`config.mk`:
```
export PLATFORM = ihp-sg13g2
export DESIGN_NAME = guess_engine
export DESIGN_NICKNAME = d
export VERILOG_FILES = /design/src/rtl/guess_pkg.sv /design/src/rtl/lfsr10.sv /design/src/rtl/guess_engine.sv
export SDC_FILE = /design/constraint.sdc
export NUM_CORES = 1
export LEC_CHECK = 0
export ABC_AREA = 1
export BUFFER_PORTS_ARGS = -buffer_cell sg13g2_buf_2
export CORE_AREA = 20 20 172 175
export DETAILED_ROUTE_END_ITERATION = 10
export DIE_AREA = 0 0 192 195
export SLEW_MARGIN = 20
export SYNTH_ARGS = -nofsm -noshare
export SYNTH_HDL_FRONTEND = slang
export SYNTH_HIERARCHICAL = 1
export SYNTH_SLANG_ARGS = --single-unit
```
`constraint.sdc`:
```
create_clock -name clk -period 1.46 [get_ports clk]
set_input_delay 0.292 -clock clk [delete_from_list [all_inputs] [get_ports clk]]
set_output_delay 0.292 -clock clk [all_outputs]
set_load 0.01 [all_outputs]
```
`src/rtl/guess_pkg.sv`:
```
// ----------------------------------------------------------------------------
// guess_pkg
// Shared types and constants for the number-guessing player datapath.
//   state_e      : engine state (IDLE / DRAW / PLAY / LOCK)
//   hint_e       : hint encoding driven on the hint output
//   LIMIT_*D     : exclusive upper bound of the secret for 1/2/3 digits
//   digit_mask   : LFSR bit mask used to form a draw candidate
//   digit_limit  : exclusive upper bound selected by max_digit
// ----------------------------------------------------------------------------
package guess_pkg;

  typedef enum logic [1:0] {
    IDLE = 2'd0,
    DRAW = 2'd1,
    PLAY = 2'd2,
    LOCK = 2'd3
  } state_e;

  typedef enum logic [1:0] {
    H_NONE = 2'b00,
    H_LOW  = 2'b01,
    H_HIGH = 2'b10,
    H_EQ   = 2'b11
  } hint_e;

  localparam logic [9:0] LIMIT_1D = 10'd10;
  localparam logic [9:0] LIMIT_2D = 10'd100;
  localparam logic [9:0] LIMIT_3D = 10'd1000;

  // Narrowest power-of-two mask that covers the digit range, so rejection
  // sampling accepts the candidate with high probability.
  function automatic logic [9:0] digit_mask(input logic [1:0] max_digit);
    logic [9:0] m;
    case (max_digit)
      2'd1:    m = 10'h00F;
      2'd2:    m = 10'h07F;
      2'd3:    m = 10'h3FF;
      default: m = 10'h000;
    endcase
    return m;
  endfunction

  function automatic logic [9:0] digit_limit(input logic [1:0] max_digit);
    logic [9:0] l;
    case (max_digit)
      2'd1:    l = LIMIT_1D;
      2'd2:    l = LIMIT_2D;
      2'd3:    l = LIMIT_3D;
      default: l = 10'd0;
    endcase
    return l;
  endfunction

endpackage

```
`src/rtl/lfsr10.sv`:
```
// ----------------------------------------------------------------------------
// lfsr10
// Free-running 10-bit Fibonacci LFSR, polynomial x^10 + x^7 + 1 (maximal
// length, 1023 states). Advances every clock; SEED must be non-zero.
// Ports:
//   clk     : system clock
//   restart : synchronous active-high reset, loads SEED
//   q       : current register value
// ----------------------------------------------------------------------------
module lfsr10 #(
  parameter logic [9:0] SEED = 10'h2A5
) (
  input  logic       clk,
  input  logic       restart,
  output logic [9:0] q
);

  logic [9:0] q_q;
  logic [9:0] q_d;

  // Shift left, feeding back the XOR of taps 10 and 7.
  always_comb begin
    q_d = {q_q[8:0], q_q[9] ^ q_q[6]};
  end

  // Shift register with synchronous reload of the seed.
  always_ff @(posedge clk) begin
    if (restart) begin
      q_q <= SEED;
    end else begin
      q_q <= q_d;
    end
  end

  assign q = q_q;

endmodule

```
`src/rtl/guess_engine.sv`:
```
// ----------------------------------------------------------------------------
// guess_engine
// Player-side datapath of the number-guessing game: draws a secret, grades
// confirmed entries, counts guesses/rounds and runs the seconds countdown.
// Build option: define GUESS_ENGINE_REVEAL_EN to add secret_out (debug view
// of the registered secret); without it the secret never leaves the block.
// Ports:
//   clk           : system clock
//   restart       : synchronous active-high reset
//   max_guess     : allowed wrong guesses at this level
//   max_digit     : secret digit count (0 = no level)
//   guess_val     : player entry, unsigned binary
//   comfirmButton : raw confirm button, one evaluation per rising level
//   guess         : guesses used in the current round
//   round         : rounds won at the current level
//   timer         : seconds remaining
//   hint          : 00 none, 01 too low, 10 too high, 11 correct
//   busy          : high while drawing a secret
//   secret_out    : (reveal build only) registered secret
// ----------------------------------------------------------------------------
module guess_engine
  import guess_pkg::*;
#(
  parameter int unsigned CLK_HZ         = 50_000_000,
  parameter int unsigned SECS_PER_DIGIT = 30,
  parameter logic [9:0]  LFSR_SEED      = 10'h2A5
) (
  input  logic       clk,
  input  logic       restart,
  input  logic [2:0] max_guess,
  input  logic [1:0] max_digit,
  input  logic [9:0] guess_val,
  input  logic       comfirmButton,
  output logic [2:0] guess,
  output logic [2:0] round,
  output logic [6:0] timer,
  output logic [1:0] hint,
  output logic       busy
`ifdef GUESS_ENGINE_REVEAL_EN
  ,
  output logic [9:0] secret_out
`endif
);

  localparam logic [31:0] PRESC_TC = 32'(CLK_HZ - 32'd1);

  state_e      state_q, state_d;
  logic [2:0]  guess_q, guess_d;
  logic [2:0]  round_q, round_d;
  logic [6:0]  timer_q, timer_d;
  hint_e       hint_q, hint_d;
  logic        busy_q, busy_d;
  logic [9:0]  secret_q, secret_d;
  logic [31:0] presc_q, presc_d;
  logic [1:0]  prev_digit_q;
  logic        prev_btn_q;

  logic [9:0]  lfsr_s;
  logic [9:0]  cand_s;
  logic        cand_ok_s;
  logic        level_chg_s;
  logic        confirm_s;
  logic        running_s;
  logic        tick_s;
  logic        expire_s;
  logic        eval_s;
  logic        match_s;
  logic        draw_hit_s;
  logic [2:0]  guess_inc_s;
  logic [2:0]  round_inc_s;
  logic [6:0]  timer_load_s;

  lfsr10 #(.SEED(LFSR_SEED)) u_lfsr (
    .clk     (clk),
    .restart (restart),
    .q       (lfsr_s)
  );

  assign level_chg_s  = (max_digit != prev_digit_q);
  assign confirm_s    = comfirmButton & ~prev_btn_q;
  assign running_s    = (state_q == DRAW) || (state_q == PLAY);
  assign tick_s       = running_s && (presc_q == PRESC_TC);
  // Expiry is the tick that takes the timer to zero; a zero timer while
  // running (degenerate SECS_PER_DIGIT) also counts as expired.
  assign expire_s     = running_s && ((timer_q == 7'd0) || (tick_s && (timer_q == 7'd1)));
  assign cand_s       = lfsr_s & digit_mask(max_digit);
  assign cand_ok_s    = (cand_s < digit_limit(max_digit));
  // Expiry outranks both grading and drawing in the same cycle.
  assign eval_s       = (state_q == PLAY) && confirm_s && !expire_s;
  assign draw_hit_s   = (state_q == DRAW) && cand_ok_s && !expire_s;
  assign match_s      = (guess_val == secret_q);
  assign guess_inc_s  = (guess_q == 3'd7) ? 3'd7 : (guess_q + 3'd1);
  assign round_inc_s  = (round_q == 3'd7) ? 3'd7 : (round_q + 3'd1);
  assign timer_load_s = 7'({30'd0, max_digit} * SECS_PER_DIGIT);

  // FSM state register.
  always_ff @(posedge clk) begin
    if (restart) begin
      state_q <= IDLE;
    end else begin
      state_q <= state_d;
    end
  end

  // FSM next state: level change, then expiry, then per-state behaviour.
  always_comb begin
    state_d = state_q;
    if (level_chg_s) begin
      if (max_digit == 2'd0) begin
        state_d = IDLE;
      end else begin
        state_d = DRAW;
      end
    end else if (expire_s) begin
      state_d = LOCK;
    end else begin
      case (state_q)
        IDLE: state_d = IDLE;
        DRAW: begin
          if (cand_ok_s) begin
            state_d = PLAY;
          end else begin
            state_d = DRAW;
          end
        end
        PLAY: begin
          if (eval_s && match_s) begin
            state_d = DRAW;
          end else if (eval_s && (guess_inc_s > max_guess)) begin
            state_d = LOCK;
          end else begin
            state_d = PLAY;
          end
        end
        LOCK:    state_d = LOCK;
        default: state_d = IDLE;
      endcase
    end
  end

  // Output/datapath next values: level reload, countdown, grading, draw.
  always_comb begin
    guess_d  = guess_q;
    round_d  = round_q;
    timer_d  = timer_q;
    hint_d   = hint_q;
    presc_d  = presc_q;
    secret_d = secret_q;
    busy_d   = (state_d == DRAW);
    if (level_chg_s) begin
      guess_d = 3'd0;
      round_d = 3'd0;
      hint_d  = H_NONE;
      timer_d = timer_load_s;
      presc_d = 32'd0;
    end else begin
      if (running_s) begin
        if (tick_s) begin
          presc_d = 32'd0;
          if (timer_q != 7'd0) begin
            timer_d = timer_q - 7'd1;
          end else begin
            timer_d = timer_q;
          end
        end else begin
          presc_d = presc_q + 32'd1;
        end
      end else begin
        presc_d = presc_q;
      end

      if (eval_s) begin
        if (match_s) begin
          hint_d  = H_EQ;
          round_d = round_inc_s;
          guess_d = 3'd0;
        end else if (guess_val < secret_q) begin
          hint_d  = H_LOW;
          guess_d = guess_inc_s;
        end else begin
          hint_d  = H_HIGH;
          guess_d = guess_inc_s;
        end
      end else begin
        guess_d = guess_q;
      end

      if (draw_hit_s) begin
        secret_d = cand_s;
      end else begin
        secret_d = secret_q;
      end
    end
  end

  // Datapath and output registers.
  always_ff @(posedge clk) begin
    if (restart) begin
      guess_q      <= 3'd0;
      round_q      <= 3'd0;
      timer_q      <= 7'd0;
      hint_q       <= H_NONE;
      busy_q       <= 1'b0;
      secret_q     <= 10'd0;
      presc_q      <= 32'd0;
      prev_digit_q <= 2'd0;
      prev_btn_q   <= 1'b0;
    end else begin
      guess_q      <= guess_d;
      round_q      <= round_d;
      timer_q      <= timer_d;
      hint_q       <= hint_d;
      busy_q       <= busy_d;
      secret_q     <= secret_d;
      presc_q      <= presc_d;
      prev_digit_q <= max_digit;
      prev_btn_q   <= comfirmButton;
    end
  end

  assign guess = guess_q;
  assign round = round_q;
  assign timer = timer_q;
  assign hint  = hint_q;
  assign busy  = busy_q;

`ifdef GUESS_ENGINE_REVEAL_EN
  assign secret_out = secret_q;
`endif

endmodule
```
* After elaboration in Yosys (flattened, before gate mapping)
Index checks and enable logic that the tools add are counted.
** Word-level totals
- Input port bits :: 18
- Register bits after elaboration :: 73
** Operators by class
- Equal/unequal tests :: 13
- Multiplexer cells :: 19
- Bitwise gates (word level) :: 5
- Magnitude comparators :: 3
- Add/sub/neg operators :: 4
- Reductions and logical operators :: 24
- Multipliers :: 1
** Operators with widths (count)
- one-hot mux 10 bit (3 select lines) :: 2
- adder 32 x 1 -> 32 bit (second input constant) :: 1
- == test 32 x 26 -> 1 bit (second input constant) :: 1
- 2-to-1 mux 32 bit :: 1
- 2-to-1 mux 7 bit :: 4
- < comparator 10 bit :: 2
- 2-to-1 mux 2 bit :: 6
- AND 10 bit :: 1
- == test 10 bit :: 1
- logical AND 1 bit :: 9
- 2-to-1 mux 3 bit :: 3
- == test 2 bit (second input constant) :: 4
- one-hot mux 2 bit (4 select lines) :: 1
- == test 7 x 1 -> 1 bit (second input constant) :: 1
- zero test 7 bit :: 1
- nonzero test 7 bit :: 1
- subtractor 7 x 1 -> 7 bit (second input constant) :: 1
- adder 3 x 1 -> 3 bit (second input constant) :: 2
- == test 2 x 1 -> 1 bit (second input constant) :: 3
- == test 3 bit (second input constant) :: 2
- multiplier 2 x 4 -> 6 bit (second input constant) :: 1
- AND reduction 3 bit :: 2
- nonzero test 2 bit :: 3
- zero test 2 bit :: 2
- 10 further kinds :: 14

* Longest topological paths before layout
- Depth in word-level cells :: 15
- Gate-level depth with buffers :: 13
- Depth with buffers taken out :: 12

* Cells and area by module
Netlist, hierarchy kept.
** By module, submodules not included
- guess_engine :: area each 6540.7 sq um, sequential area each 3086.3 sq um, times used 1, cells each 474
- lfsr10 :: area each 673.1 sq um, sequential area each 489.9 sq um, times used 1, cells each 32

* Least setup slack after synthesis
No wires, ideal clock.
- Path kind :: input to register
- From :: input max_digit[1]
- To :: register presc_q[13]
- Stages :: 8
- Arrival time :: 1199 ps
- Setup slack :: 131 ps
- Required time :: 1329 ps
- Path through :: buf_1 -> xnor2_1 -> nand2_1 -> nor2_1 -> buf_2 -> inv_1 -> buf_1 -> nor3_1
** On the way
- Word-level cells in the longest chain between the ends :: 2
** RTL lines
- from (decl) :: RTL line guess_engine.sv:31 : input logic [1:0] max_digit,
- != test 2 bit :: RTL line guess_engine.sv:79 : assign level_chg_s = (max_digit != prev_digit_q);
- OR reduction 2 bit (no line)
- to (signal assigned) :: RTL line guess_engine.sv:215 : presc_q <= presc_d;
- to (decl) :: RTL line guess_engine.sv:54 : logic [31:0] presc_q, presc_d;
No other way between the ends.
A chain may end at the register's enable or synchronous reset.

* Worst setup path after layout
- From :: register presc_q[5]
- To :: register presc_q[29]
** On the way
- Word-level cells in the longest chain between the ends :: 3
- Elaborated cells between the ends (all ways) :: 4
** RTL lines
- parallel branches: the longest is 2 deep, another holds adder 32 x 1 -> 32 bit
- 2-to-1 mux 32 bit * :: RTL line guess_engine.sv:158 : if (tick_s) begin
Every way passes the cells marked *.

==> out/metrics.cfg <==
[route]
detail_route.iter0.violations=168
drc_errors=0
vias=3580
first_pass_iters=4
drt-vias-per-instance=5.31
postRouteAntennaNets=0
drt-metal2-wl_mm=7.59
metal3WireLength_mm=5.33
drt-wirelength-per-cell_microns=19.6
routed_wirelength_mm=13.2
metal4_wirelength_microns=308

[critical_path]
startpoint=presc_q[5]
setup.worst_path.start_class=register
worst-path-max-fanout=5
worst_setup_path_end_kind=register
critPathRequiredTime_ps=1630
crit-reg2reg-launch=presc_q[5]
crit_type=reg -> reg
worst-endpoint-arrival_ps=1590

[yosys]
synthCells=506
synth_warnings=4
netlist_area_sq_um=7210
mean_instance_size_in_the_synthesized_netlist_sq_um=14.3
synth_sequential_area_ratio=0.496
synth.lib_cells_used.distinct=29
synth.ff_latch_count=73

[die]
floorplan.die.height_microns=195
io_pins=34
floorplan.rows=40
start_util=0.315
placeableCoreArea_sq_um=22900
chipWidth_microns=192
floorplan.die_area_sq_um=37400
nWellTaps=0

[placement]
place.detailed.hpwl_mm=10.2
placedInstanceArea_sq_um=8190
quantity_of_i_o_buffers_inserted_on_ports=33
dp.cells=630
gp_routability_congestion=0.487

[global_routing]
first_global_vias=3626
grt_pass1_wl_mm=21.4
grt_antenna_before_repair=0
grt.total_usage=0.0491
grt_start_max_net_pins=17
grt_overflow_total=0

[run_status]
failed_checks=max-fanout violations
status=finished, violations left

[finish]
stdcell_count=674
finish.instance_area_sq_um=9240
multi_input_comb_area_sq_um=3180
syn2layout_area_growth_pct=28.1
finish.net_count=687
antenna_diode_count=0
seq_area_sq_um=3580
filler_cell_count=1470
postLayoutCoreUtil=0.403
share_of_layout_cells_above_drive_strength_1=0.147

[power]
fin_total_pwr_w=0.00547
vdd.ir_drop.worst_mv=13.2
cellPowerDensity_nw_per_um2=592
leakage_nw=894

[sta]
finalCriticalPeriod_ps=1420
relSlewSlack=0.885
setup_viol=0
timing.fmax_mhz=704
transition_at_the_pin_with_the_smallest_max_transition_slack_ps=289
final_max_slew_viol_count=0
finalHoldViolCount=0
grt_setup_unrepaired=true
final.setup.tns_ps=0
clock_tree_skew_after_final_layout_ps=8.55
drv_fanout=1
min_period_over_period=0.972

[clock_tree]
cts_sinks=73
clkLatencyLatePin_ps=300
clock_tree.htree_level_count=4
clock_path_buffers=2
clk_slew_on_worst_s_h_paths_ps=30
numCtsBuffers=17
cts_root_buffer=buf_8
tritoncts=done

[worst_hold_path]
timing.hold.worst.start=restart
holdCritPathClass=in -> reg

[flow_run]
cap_violations=0

## state kept, by name, summed over array words and instances, names as in the netlist
signal / cells
presc_q: 32
secret_q: 10
u_lfsr/q: 10
timer: 7
guess: 3
round: 3
hint: 2
prev_digit_q: 2
state_q: 2
busy: 1
prev_btn_q: 1
## cell usage after synthesis
master | number | area (sq um)
nor4_1 | 3 | 32.7
inv_4 | 1 | 10.9
nand3_1 | 31 | 281
tiehi | 2 | 14.5
a21o_1 | 3 | 38.1
nor3_2 | 3 | 49.0
a22oi_1 | 6 | 65.1
nor2_1 | 70 | 508
nand2b_1 | 21 | 191
nand2_2 | 5 | 54.4
nor2_2 | 1 | 10.9
and3_1 | 2 | 25.4
nand4_1 | 8 | 87.1
dfrbpq_1 | 73 | 3580
inv_2 | 2 | 14.5
xnor2_1 | 11 | 160
buf_4 | 3 | 43.5
and2_1 | 4 | 36.3
a221oi_1 | 5 | 72.6
buf_2 | 3 | 27.2
nor2b_1 | 20 | 181
o21ai_1 | 20 | 181
nand2_1 | 69 | 501
inv_1 | 58 | 316
buf_1 | 14 | 102
a21oi_1 | 26 | 236
xor2_1 | 2 | 29.0
nor2b_2 | 2 | 25.4
nor3_1 | 38 | 345
## area by class of cell
cell class,count,area share
inverters,61,0.0369
clock buffers,17,0.0811
flip-flops and latches,73,0.388
tie cells,73,0.0573
multi-input cells,350,0.344
repair buffers,93,0.0890
clock inverters,7,0.00412
## timing repair
item	CTS	global route
setup buffers	0	20
hold buffers	0	0
endpoints found under the setup margin	0	37
resized for setup	0	23
## routing by layer
| layer | global-route usage | share of wire | up-vias |
|---|---|---|---|
| Metal1 | - | - | 1959 |
| Metal2 | 0.125 | 0.57 | 1556 |
| Metal3 | 0.0761 | 0.40 | 65 |
| Metal4 | 0 | 0.023 | 0 |
| Metal5 | 0 | 0 | - |
## worst max-delay path, stage by stage (launching register included)
cell      delay (ps)
dfrbpq_2         190
nand2_2           70
nor2_2            70
nand3_1          160
nor3_2           130
nand3_1          150
nor3_2           190
nand3_1          160
nand2_1           70
nor2b_2          100
## cell usage in the layout (no fill, tap or decap), drive strengths merged, types with 22 or more instances in the layout
master	instances
nand3	31
inv	68
nor3	41
nor2b	22
dfrbpq	73
buf	110
tiehi	73
a21oi	26
nor2	71
nand2	74
## cell families (layout without fill, tap and decap cells)
kind of cell,Yosys count,in the layout,share of synthesized area
DFF,73,73,0.496
and+or+nand+nor,277,277,0.323
AOI/OAI and AO/OA,60,60,0.0822
xor gates and xnor gates,13,13,0.0262
other,2,73,0.00201
buffers and inverters,81,178,0.0712
## per-stage QoR
step | worst slack [ps] | hold slack, ps
after floorplan | 131 | 251
final | 40.5 | 162
after global placement | -71.8 | 270
after global routing | -83.0 | 137
after detailed placement | -89.0 | 275
after CTS | 24.8 | 150
## power breakdown
part | switching [W] | internal, W | total, W
combinational | 0.000200 | 0.000132 | 0.000332
sequential | 0.0000299 | 0.00277 | 0.00280
clock | 0.000689 | 0.00165 | 0.00234
## worst paths after layout
path | slack, ps | to | depth (start not counted)
worst max-delay path | 40 | presc_q[29] | 9
worst min-delay path | 160 | prev_digit_q[0] | 2
worst max register to register | 40 | presc_q[29] | 9
worst min register to register | 280 | u_lfsr/q[3] | 1
No activity file was read; power rests on OpenSTA's default activity.
